[src/rtl/telemetry_pkg.sv]
// Shared constants and state encoding for the position telemetry transmitter.
// Latency: n/a (definitions only).
// Backpressure: n/a (definitions only).
package telemetry_pkg;

  localparam logic [7:0] TLM_HDR       = 8'hA5;
  localparam int         TLM_FRAME_LEN = 9;
  localparam int         TLM_IDX_W     = 4;

  // Index of the checksum byte, the final byte of every frame.
  localparam logic [TLM_IDX_W-1:0] TLM_LAST_IDX = TLM_IDX_W'(TLM_FRAME_LEN - 1);

  typedef enum logic {
    TLM_IDLE = 1'b0,
    TLM_SEND = 1'b1
  } tlm_state_t;

endpackage

[src/rtl/telem_byte_sel.sv]
// Frame byte mux: picks header, sequence, X/Y/Z big-endian bytes or checksum by index.
// Latency: purely combinational.
// Backpressure: none; the caller decides when the selected byte is registered.
// Ports: idx (byte index), seq, snap_x/y/z (16-bit zero-extended snapshot),
//        csum (running checksum), byte_dat (selected byte).
module telem_byte_sel
  import telemetry_pkg::*;
(
  input  logic [TLM_IDX_W-1:0] idx,
  input  logic [7:0]           seq,
  input  logic [15:0]          snap_x,
  input  logic [15:0]          snap_y,
  input  logic [15:0]          snap_z,
  input  logic [7:0]           csum,
  output logic [7:0]           byte_dat
);

  always_comb begin
    byte_dat = 8'h00;
    case (idx)
      4'd0:    byte_dat = TLM_HDR;
      4'd1:    byte_dat = seq;
      4'd2:    byte_dat = snap_x[15:8];
      4'd3:    byte_dat = snap_x[7:0];
      4'd4:    byte_dat = snap_y[15:8];
      4'd5:    byte_dat = snap_y[7:0];
      4'd6:    byte_dat = snap_z[15:8];
      4'd7:    byte_dat = snap_z[7:0];
      4'd8:    byte_dat = csum;
      default: byte_dat = 8'h00;
    endcase
  end

endmodule

[src/rtl/position_telemetry_tx.sv]
// Snapshots X/Y/Z positions on start and sends a 9-byte framed stream with sequence and checksum.
// Latency: start at edge N gives header byte valid after edge N; one byte per cycle when ready.
// Backpressure: tx_ready low holds tx_data/tx_last; start while busy is dropped and flagged by overrun.
// Ports: clk, rst_n (async active-low), pos_x/y/z [W], start, tx_ready in;
//        tx_data [8], tx_valid, tx_last, busy, overrun out (all registered).
module position_telemetry_tx
  import telemetry_pkg::*;
#(
  parameter int W = 16
) (
  input  logic         clk,
  input  logic         rst_n,
  input  logic [W-1:0] pos_x,
  input  logic [W-1:0] pos_y,
  input  logic [W-1:0] pos_z,
  input  logic         start,
  input  logic         tx_ready,
  output logic [7:0]   tx_data,
  output logic         tx_valid,
  output logic         tx_last,
  output logic         busy,
  output logic         overrun
);

  tlm_state_t           state, state_d;
  logic [TLM_IDX_W-1:0] idx, idx_d;
  logic [7:0]           seq, seq_d;
  logic [7:0]           csum, csum_d;
  logic [15:0]          snap_x, snap_y, snap_z;
  logic [15:0]          snap_x_d, snap_y_d, snap_z_d;
  logic [15:0]          ext_x, ext_y, ext_z;
  logic [7:0]           sel_dat;
  logic                 hs;

  // Zero-extend without a replication that would be zero-width at W=16.
  always_comb begin
    ext_x = '0;
    ext_y = '0;
    ext_z = '0;
    ext_x[W-1:0] = pos_x;
    ext_y[W-1:0] = pos_y;
    ext_z[W-1:0] = pos_z;
  end

  assign hs = tx_valid & tx_ready;

  always_comb begin
    state_d  = state;
    idx_d    = idx;
    seq_d    = seq;
    csum_d   = csum;
    snap_x_d = snap_x;
    snap_y_d = snap_y;
    snap_z_d = snap_z;
    case (state)
      TLM_IDLE: begin
        if (start) begin
          state_d  = TLM_SEND;
          idx_d    = '0;
          csum_d   = 8'h00;
          snap_x_d = ext_x;
          snap_y_d = ext_y;
          snap_z_d = ext_z;
        end
      end
      TLM_SEND: begin
        if (hs) begin
          if (idx == TLM_LAST_IDX) begin
            state_d = TLM_IDLE;
            idx_d   = '0;
            seq_d   = seq + 8'd1;
          end else begin
            idx_d = idx + TLM_IDX_W'(1);
            // Header is excluded from the checksum; bytes 1..7 are summed.
            if (idx != '0) begin
              csum_d = csum + tx_data;
            end
          end
        end
      end
      default: state_d = TLM_IDLE;
    endcase
  end

  // The output byte is selected from next-state values so tx_data is a plain
  // register with no path from tx_ready or start.
  telem_byte_sel u_byte_sel (
    .idx      (idx_d),
    .seq      (seq_d),
    .snap_x   (snap_x_d),
    .snap_y   (snap_y_d),
    .snap_z   (snap_z_d),
    .csum     (csum_d),
    .byte_dat (sel_dat)
  );

  always_ff @(posedge clk or negedge rst_n) begin
    if (!rst_n) begin
      state    <= TLM_IDLE;
      idx      <= '0;
      seq      <= 8'h00;
      csum     <= 8'h00;
      snap_x   <= 16'h0000;
      snap_y   <= 16'h0000;
      snap_z   <= 16'h0000;
      tx_data  <= 8'h00;
      tx_valid <= 1'b0;
      tx_last  <= 1'b0;
      busy     <= 1'b0;
      overrun  <= 1'b0;
    end else begin
      state    <= state_d;
      idx      <= idx_d;
      seq      <= seq_d;
      csum     <= csum_d;
      snap_x   <= snap_x_d;
      snap_y   <= snap_y_d;
      snap_z   <= snap_z_d;
      tx_valid <= (state_d == TLM_SEND);
      busy     <= (state_d == TLM_SEND);
      tx_last  <= (state_d == TLM_SEND) && (idx_d == TLM_LAST_IDX);
      tx_data  <= (state_d == TLM_SEND) ? sel_dat : 8'h00;
      // Covers the final-handshake cycle too, since state is still SEND then.
      overrun  <= start & (state == TLM_SEND);
    end
  end

endmodule
[config.mk]
export PLATFORM = asap7
export DESIGN_NAME = position_telemetry_tx
export DESIGN_NICKNAME = d
export VERILOG_FILES = /design/src/rtl/telemetry_pkg.sv /design/src/rtl/telem_byte_sel.sv /design/src/rtl/position_telemetry_tx.sv
export SDC_FILE = /design/constraint.sdc
export NUM_CORES = 1
export LEC_CHECK = 0
export BUFFER_PORTS_ARGS = -buffer_cell BUFx2_ASAP7_75t_R
export CAP_MARGIN = 10
export CORE_ASPECT_RATIO = 1.2
export CORE_MARGIN = 2.5
export CORE_UTILIZATION = 45
export CORNER = WC
export CTS_CLUSTER_DIAMETER = 10
export CTS_CLUSTER_SIZE = 14
export DETAILED_ROUTE_END_ITERATION = 8
export GPL_ROUTABILITY_DRIVEN = 0
export PLACE_DENSITY = 0.62
export SETUP_SLACK_MARGIN = 40.0
export SYNTH_ARGS = -nofsm -noshare
export SYNTH_HDL_FRONTEND = slang
export SYNTH_SLANG_ARGS = --single-unit
[constraint.sdc]
# times in ps, capacitances in fF
create_clock -name clk -period 1580 [get_ports clk]
set_input_delay 237 -clock clk [delete_from_list [all_inputs] [get_ports clk]]
set_output_delay 237 -clock clk [all_outputs]
set_load 1 [all_outputs]
==> flow_summary.json, run 1 <==
{
  "clk_path_buf_depth": 2,
  "dp_hpwl_um": 1040,
  "cts_made_buffers": 9,
  "critPathKind": "reg -> reg",
  "grt-ovfl-total": 0,
  "finalWirelength_um": 1380,
  "io_buffers": 63,
  "p_sw_uw": 93.1,
  "drc": 0,
  "die_area_sq_um": 279,
  "slowest_delay_ps": 153,
  "netlist_area_sq_um": 61.6,
  "startpoint_type": "flip-flop",
  "avgViaCountPerCell": 6.92,
  "pwr-share-seq_pct": 36.4,
  "dpl-instance-area_sq_um": 71.1,
  "m4_length_um": 142,
  "synth.most_common_cell": "DFFASRHQNx1",
  "min_period_ps": 704,
  "num_rows": 46,
  "vias": 4233,
  "die_w_um": 15.7,
  "yosysSeqAreaShare_pct": 48.6,
  "grt_max_degree": 49,
  "htree_levels": 3,
  "areaGrowthSynthToFinish_pct": 18.0,
  "path_delay_family": "simple AND/OR/NAND/NOR gates",
  "critPathSlowestCell": "DFFASRHQNx1",
  "synth.distinct_cells": 45,
  "multiInputGateArea_sq_um": 29.1,
  "ant_nets": 0,
  "first_iter_violations": 160,
  "comb_power_share_pct": 52.8,
  "synth_area_per_cell_sq_um": 0.163,
  "cts_hold_buf": 0,
  "hold_viol_final": 0,
  "wl_m3_um": 669,
  "worst_slew_pin_slew_ps": 238,
  "cts_setup_buffers": 0,
  "ys_warn_count": 1,
  "hold_path_class": "reg -> reg",
  "clock_skew_ps": 5.87,
  "cp_max_fo": 48,
  "synth.area.top_cells": "DFFASRHQNx1 (49%), OA21x2 (9.6%), NAND2x1 (7.1%)",
  "io_pins": 64,
  "die_h_um": 17.8,
  "setup-tns-final_ps": 0,
  "clock_latency_ps": 92,
  "fmax_ghz": 1.42,
  "yosys.area.top_type": "DFFASRHQNx1",
  "cts_root_buf": "BUFx4",
  "cts_tree": "built",
  "grt_pass1_wl_um": 2110,
  "fin_crit_sh_pct": 44.6,
  "design.core.area_sq_um": 132,
  "grt_setup_unrepaired": "false",
  "clk_pin_slew_ps": 34,
  "max-slew-margin-rel_pct": 25.8,
  "synth_common_cells": "DFFASRHQNx1 (79), OA21x2 (58), NAND2x1 (50)",
  "synthArstFlopShare_pct": 100,
  "powerDensity_mw_per_mm2": 3670,
  "required_ps": 1667,
  "p_int_uw": 173,
  "switching_share_pct": 34.9,
  "first_pass_iters": 4,
  "wl_m2_um": 478,
  "power.leakage_nw": 627,
  "cp.arrival_ps": 791,
  "irDropWorstVdd_mv": 1.35,
  "wl_per_cell_um": 2.25,
  "drv_slew": 0,
  "synthCells": 379,
  "clkPwrFrac_pct": 10.8,
  "fillers": 694,
  "clock-sinks": 79,
  "status": "finished clean",
  "path_cells": "NAND2x1 -> BUFx3 -> NAND2x1 -> OA21x2 -> AO222x2 -> OR4x1 -> AO22x2",
  "whs_ps": 92.4,
  "setup_viol": 0,
  "maxCapViolations": 0,
  "grt_pass1_vias": 3962,
  "synth_seq_cells": 79,
  "cts-resized-gates": 0,
  "finalInstanceArea_sq_um": 72.7,
  "synth_top_area_share_pct": 48.6,
  "critPathBufInv": 1,
  "end_kind": "flip-flop",
  "regArea_sq_um": 29.9,
  "synth_ff_type": "DFFASRHQNx1",
  "path_common_cell": "NAND2x1",
  "nets": 568,
  "antenna_cells": 0,
  "drive_gt1_share_pct": 40.6,
  "track_usage_pct": 5.94,
  "initial_core_util_pct": 46.6
}
-- cell usage in the layout, fill, tap and decap left out, types with 3 or more instances in the layout --
| cell type | n |
|---|---|
| OR4x1 | 4 |
| AND5x1 | 4 |
| OR3x1 | 7 |
| OR2x2 | 7 |
| NOR3x1 | 3 |
| AO32x1 | 5 |
| AO21x1 | 8 |
| AND2x2 | 19 |
| OA21x2 | 58 |
| NAND2x1 | 50 |
| BUFx8 | 3 |
| BUFx3 | 3 |
| OAI21x1 | 5 |
| AO22x1 | 9 |
| AO211x2 | 3 |
| AND4x1 | 7 |
| BUFx4 | 9 |
| AO221x1 | 8 |
| TIEHIx1 | 79 |
| BUFx2 | 66 |
| OA31x2 | 5 |
| AND3x1 | 11 |
| AO222x2 | 4 |
| XOR2x2 | 7 |
| XNOR2x2 | 10 |
| INVx1 | 20 |
| NOR2x1 | 3 |
| DFFASRHQNx1 | 79 |
-- layer usage --
metal,global-route usage (%),vias to the layer above,share of wire [%]
M1,-,1553,-
M2,12.1,2398,35
M3,11.4,222,49
M4,2.71,56,10
M5,2.85,4,6.2
M6,0,0,0
M7,0,-,0
-- state kept, by name (all words and copies together), names as in the netlist --
signal   cells
overrun      1
seq          8
tx_last      1
idx          4
tx_data      8
csum         8
snap_y      16
snap_z      16
state        1
snap_x      16
-- power by group through the flow --
stage	logic (mW)	clock network, mW	registers [mW]
CTS	0.141	0.0293	0.0970
finish	0.141	0.0289	0.0971
detailed placement	0.140	0	0.0981
global route	0.147	0.0308	0.0985
global placement	0.139	0	0.0981
floorplan	0.123	0	0.0943
-- area by class of cell --
type,count,area share (%)
sequential,79,41.2
multi-input combinational,259,40.0
timing repair buffer,66,6.68
tie,79,4.75
tap,92,3.69
clock buffer,15,2.29
inverter,22,1.38
-- logic make-up after synthesis --
family	synth area share, %
simple gates	19.0
flops	48.6
other cells	0.0710
compound gates	23.4
buf+inv	4.07
fa+ha+maj	0.426
xor+xnor	4.42
-- per-stage QoR --
stage | setup slack (ps) | cells | util [%] | power [mW]
6_report | 876 | 612 | 55.0 | 0.267
2_1_floorplan | 936 | 457 | - | 0.218
4_1_cts | 886 | 612 | 55.0 | 0.267
3_3_place_gp | 808 | 597 | 53.8 | 0.237
3_5_place_dp | 797 | 597 | 53.8 | 0.238
5_1_grt | 854 | 612 | 55.0 | 0.277
-- path summary, 6_finish.rpt --
path	start	end	slack, ps	cells past startpoint
setup / recovery	state	tx_data[6]	876	7
hold / removal	csum[7]	csum[7]	92	1
setup reg to reg	state	tx_data[6]	876	7
hold reg to reg	csum[7]	csum[7]	92	1
max in group asynchronous	rst_n	csum[2]	1184	2
min in group asynchronous	rst_n	snap_y[2]	172	1
Power figures use the tool's default switching activity.
==> inputs of run 2 (changes only) <==
ABC_AREA = 1   (was default)
clock period = 650 ps   (was 1580 ps; I/O delays follow)
==> run 2 against run 1 <==
Global-route usage shrank 0.41 points. Combinational power is 150% higher. Wire length decreased by 1.0%. Worst hold slack lost 59 ps. Sequential power grew 130%. Utilization is 1.6 points lower. Via count is 1.4% higher. Critical path depth is 6 higher. Total power grew 140%. Synthesized cell count rose by 28%. Clock skew up 1.2 ps. Clock-buffer cell count is 3 lower. Largest cell class is now multi-input gates.
==> flow_summary.json, run 2 <==
{
  "synthCells": 485,
  "netlist_area_sq_um": 67.5,
  "io_pins": 64,
  "antenna_cells": 0,
  "grt_pass1_vias": 4117,
  "dp_hpwl_um": 1100,
  "r2r_start": "state",
  "clock_skew_ps": 7.08,
  "drive_gt1_share_pct": 23.1,
  "critPathKind": "reg -> reg",
  "irDropWorstVdd_mv": 3.20,
  "cp.arrival_ps": 647,
  "powerDensity_mw_per_mm2": 8400,
  "num_rows": 48,
  "fillers": 784,
  "avgViaCountPerCell": 6.16,
  "synthArstFlopShare_pct": 100,
  "grt_setup_unrepaired": "false",
  "wl_m2_um": 498,
  "yosysSeqAreaShare_pct": 44.4,
  "clock-sinks": 79,
  "min_period_ps": 588,
  "cts_made_buffers": 9,
  "initial_core_util_pct": 46.8,
  "synth.most_common_cell": "NOR2x1",
  "multiInputGateArea_sq_um": 31.2,
  "die_h_um": 18.4,
  "grt_pass1_wl_um": 2120,
  "first_pass_iters": 4,
  "wl_m3_um": 643,
  "synth.area.top_cells": "DFFASRHQNx1 (44%), NOR2x1 (10%), AO21x1 (6.9%)",
  "clk_pin_slew_ps": 39,
  "required_ps": 709,
  "hold_path_class": "in -> reg",
  "wl_per_cell_um": 1.96,
  "largestRegisters": "snap_x x16, snap_y x16, snap_z x16",
  "max-slew-margin-rel_pct": 17.0,
  "cts_root_buf": "BUFx4",
  "areaGrowthSynthToFinish_pct": 14.2,
  "die_area_sq_um": 298,
  "first_iter_violations": 104,
  "hp-start": "pos_y[8]",
  "design.core.area_sq_um": 144,
  "fin_crit_sh_pct": 90.5,
  "track_usage_pct": 5.53,
  "vias": 4292,
  "rr_worst_depth": 13,
  "ys_warn_count": 1,
  "hold-path-endpoint": "snap_y[8]",
  "m4_length_um": 149,
  "drc": 0,
  "grt_max_degree": 55,
  "drv_slew": 0,
  "io_buffers": 63,
  "cts-resized-gates": 0,
  "power_uw": 647,
  "cts_tree": "built",
  "grt-ovfl-total": 0,
  "htree_levels": 3,
  "die_w_um": 16.2,
  "hold_viol_final": 0,
  "maxCapViolations": 0,
  "status": "finished clean",
  "synth_common_cells": "NOR2x1 (81), DFFASRHQNx1 (79), AO21x1 (53), INVx1 (53), BUFx2 (47)",
  "cp_max_fo": 8,
  "setup-tns-final_ps": 0,
  "worst_slew_pin_slew_ps": 266,
  "synth_area_per_cell_sq_um": 0.139,
  "synth_ff_type": "DFFASRHQNx1",
  "post-route-util_pct": 53.5,
  "startpoint_type": "flip-flop",
  "synth.distinct_cells": 29,
  "clock_latency_ps": 93,
  "setup_viol": 0,
  "clk_path_buf_depth": 2,
  "cts_hold_buf": 0,
  "final_cell_mix": "NOR2x1 (81), DFFASRHQNx1 (79), TIEHIx1 (79)",
  "synth_seq_cells": 79,
  "synth_top_area_share_pct": 44.4,
  "mostFrequentLayoutCell": "NOR2x1",
  "ant_nets": 0,
  "fmax_ghz": 1.70,
  "finalWirelength_um": 1360,
  "end_kind": "flip-flop",
  "ff2ff_setup_slack_ps": 62,
  "reg2reg_to": "tx_data[7]",
  "min_path_cells": 2,
  "regArea_sq_um": 29.9,
  "nets": 648,
  "yosys.area.top_type": "DFFASRHQNx1",
  "cts_setup_buffers": 0,
  "power.leakage_nw": 666
}
[run 2: cell types whose count changed after synthesis, sizes merged, moves of 10 or more]
cell,previous run,this run
NOR2,3,88
OA21,58,8
AO21,8,53
INV,22,57
BUF,18,49
AOI21,1,18
AOI22,0,12
AND2,19,9
XNOR2,10,0
[run 2: how the worst max path moves through the flow]
| stage | start | endpoint | depth (start not counted) |
|---|---|---|---|
| after floorplan | idx[0] | tx_data[6] | 12 |
| after global placement | state | tx_data[2] | 10 |
| after detailed placement | state | tx_data[7] | 13 |
| after CTS | state | tx_data[7] | 13 |
| after global routing | state | tx_data[7] | 13 |
| final | state | tx_data[7] | 13 |
[run 2: power breakdown]
group / total, mW / internal, mW / leakage [nW] / switching, mW
combinational: 0.350 / 0.155 / 444 / 0.195
sequential: 0.228 / 0.194 / 196 / 0.0345
clock: 0.0693 / 0.0294 / 26.6 / 0.0398
[run 2: cell families after synthesis]
logic type | synth area share [%]
and+or+nand+nor | 23.8
AOI/OAI and AO/OA | 18.7
DFF | 44.4
xor gates and xnor gates | 3.56
buffers and inverters | 9.27
other | 0.0648
adders and majority gates | 0.194
[run 2: per-layer routing]
| layer | global-route usage, % | share of wire (%) |
|---|---|---|
| M2 | 11.4 | 37 |
| M5 | 2.42 | 5.2 |
| M7 | 0 | 0.073 |
| M6 | 0 | 0 |
| M3 | 10.4 | 47 |
| M4 | 2.98 | 11 |
[run 2: layout make-up]
type / instances / area share, %
sequential: 79 / 38.8
inverter: 57 / 3.42
timing repair buffer: 71 / 7.00
clock inverter: 4 / 0.454
tap: 96 / 3.63
multi-input combinational: 299 / 40.5
clock buffer: 12 / 1.65
tie: 79 / 4.48
[run 2: through the flow]
stage	cell area (sq um)	instances	setup WS (ps)	hold slack, ps
after floorplan	70.9	563	108	69.3
after global placement	75.5	681	74.4	95.9
after detailed placement	75.5	681	69.5	98.2
after CTS	77.1	697	62.2	30.8
after global routing	77.1	697	42.7	27.8
final	77.1	697	62.0	32.9
[run 2: worst max-delay path: stages, from the launching register on]
cell and delay [ps]:
DFFASRHQNx1 133, INVx5 39, NAND3x2 29, NOR2x2 23, NAND2x1 22, NAND2x1 22
AOI21x1 50, BUFx2 57, INVx2 18, AND3x1 66, AOI21x1 31, NAND2x1 23
NOR2x1 19, AOI21x1 18
==> inputs of run 3 (changes only) <==
CORE_UTILIZATION = 58   (was 45)
PLACE_DENSITY = 0.77   (was 0.62)
==> run 3 against run 2 <==
First-iteration DRC count grew 25%. Sequential power is essentially flat. Total power grew 0.42%. Wire length shrank 4.0%. Final cell count shrank 1.6%. Final area shrank 0.51%. Clock power grew 2%. Worst hold slack lost 7.0 ps. Largest cell class unchanged.
==> flow_summary.json, run 3 (synthesis results as in run 2) <==
{
  "status": "finished clean",
  "clk_path_buf_depth": 2,
  "power_uw": 650,
  "antenna_cells": 0,
  "io_buffers": 63,
  "drive_gt1_share_pct": 23.0,
  "first_pass_iters": 4,
  "clk_pin_slew_ps": 38,
  "critPathSlowestCell": "DFFASRHQNx1",
  "grt_pass1_vias": 4085,
  "grt_setup_unrepaired": "false",
  "finalWirelength_um": 1310,
  "first_iter_violations": 130,
  "track_usage_pct": 6.33,
  "cts_tree": "built",
  "cp_max_fo": 8,
  "io_pins": 64,
  "grt_max_degree": 61,
  "cts_root_buf": "BUFx4",
  "end_kind": "flip-flop",
  "die_area_sq_um": 250,
  "hold_viol_final": 0,
  "critPathKind": "reg -> reg",
  "initial_core_util_pct": 59.5,
  "cp.arrival_ps": 650,
  "required_ps": 712,
  "path_cells": "INVx5 -> NAND3x2 -> NOR2x2 -> NAND2x1 -> NAND2x1 -> AOI21x1 -> BUFx2 -> INVx2 -> AND3x1 -> AOI21x1 -> NAND2x1 -> NOR2x1 -> AOI21x1",
  "design.core.area_sq_um": 113,
  "wl_per_cell_um": 1.91,
  "clock_skew_ps": 6.80,
  "max-slew-margin-rel_pct": 36.9,
  "areaGrowthSynthToFinish_pct": 13.7,
  "fmax_ghz": 1.70,
  "irDropWorstVdd_mv": 4.25,
  "hold_path_class": "in -> async",
  "htree_levels": 3,
  "mostFrequentLayoutCell": "NOR2x1",
  "dp_hpwl_um": 1060,
  "die_h_um": 16.8,
  "drc": 0,
  "fin_crit_sh_pct": 90.4,
  "slowest_delay_ps": 137,
  "vias": 4291,
  "maxCapViolations": 0,
  "ant_nets": 0,
  "setup-tns-final_ps": 0,
  "die_w_um": 14.8,
  "largestRegisters": "snap_x x16, snap_y x16, snap_z x16",
  "nets": 647,
  "setup_viol": 0,
  "clock_latency_ps": 93,
  "post-route-util_pct": 67.6,
  "grt_pass1_wl_um": 2070,
  "final_cell_mix": "NOR2x1 (81), DFFASRHQNx1 (79), TIEHIx1 (79)",
  "powerDensity_mw_per_mm2": 8470,
  "cts_made_buffers": 9,
  "startpoint_type": "flip-flop",
  "min_period_ps": 587,
  "num_rows": 43,
  "avgViaCountPerCell": 6.26,
  "power.leakage_nw": 658,
  "drv_slew": 0,
  "grt-ovfl-total": 0,
  "worst_slew_pin_slew_ps": 202,
  "clock-sinks": 79
}
[run 3: per-layer routing]
metal / routed length [um] / share of wire (%) / up-vias / GRT usage (%)
M7: 0 / 0 / - / 0
M6: 0 / 0 / 0 / 0
M5: 64 / 4.9 / 0 / 2.29
M3: 641 / 49 / 226 / 12.5
M4: 141 / 11 / 53 / 3.28
M1: - / - / 1665 / -
M2: 461 / 35 / 2347 / 12.9
[run 3: path summary, 6_finish.rpt]
| path | from | to | slack [ps] | cells past startpoint |
|---|---|---|---|---|
| max in group asynchronous | rst_n | snap_x[14] | 457 | 2 |
| setup reg to reg | state | tx_data[7] | 63 | 13 |
| setup / recovery | state | tx_data[7] | 63 | 13 |
| hold / removal | rst_n | snap_z[2] | 26 | 1 |
| hold reg to reg | csum[5] | csum[5] | 96 | 1 |
| min in group clk | pos_x[8] | snap_x[8] | 35 | 2 |
[run 3: report_power, final]
part	switching [mW]	internal, mW	leakage, nW
Sequential	0.0345	0.194	196
Clock	0.0395	0.0313	28.1
Combinational	0.195	0.155	434
Total	0.269	0.380	658
[run 3: area by class of cell]
class | instances | area [sq um]
multi-input cells | 299 | 31.2
inverters | 57 | 2.64
flip-flops and latches | 79 | 29.9
clock buffers | 12 | 1.34
repair buffers | 70 | 5.22
clock inverters | 4 | 0.350
fillers | 604 | 36.8
tie cells | 79 | 3.46
well taps | 86 | 2.51
[run 3: repair_timing]
action	4_1_cts	5_1_grt
endpoints found under the hold margin	0	0
hold buffers	0	0
gates resized for setup	0	0
endpoints found under the setup margin	0	2
setup buffers	0	1
[run 3: metrics by stage]
stage	hold WS, ps	area [sq um]	instances	worst slack, ps
after floorplan	69.3	70.9	563	108
after global placement	95.0	74.9	669	70.6
after detailed placement	96.9	74.9	669	60.0
after CTS	28.2	76.6	685	58.1
after global routing	26.2	76.7	686	43.6
final	25.9	76.7	686	62.6
[run 3: worst max-delay path: cells and delay by family (launching register included)]
kind / cells / cell delay (ps)
and+or+nand+nor: 7 / 205
AOI/OAI and AO/OA: 3 / 98
buffers and inverters: 3 / 114
DFF: 1 / 137
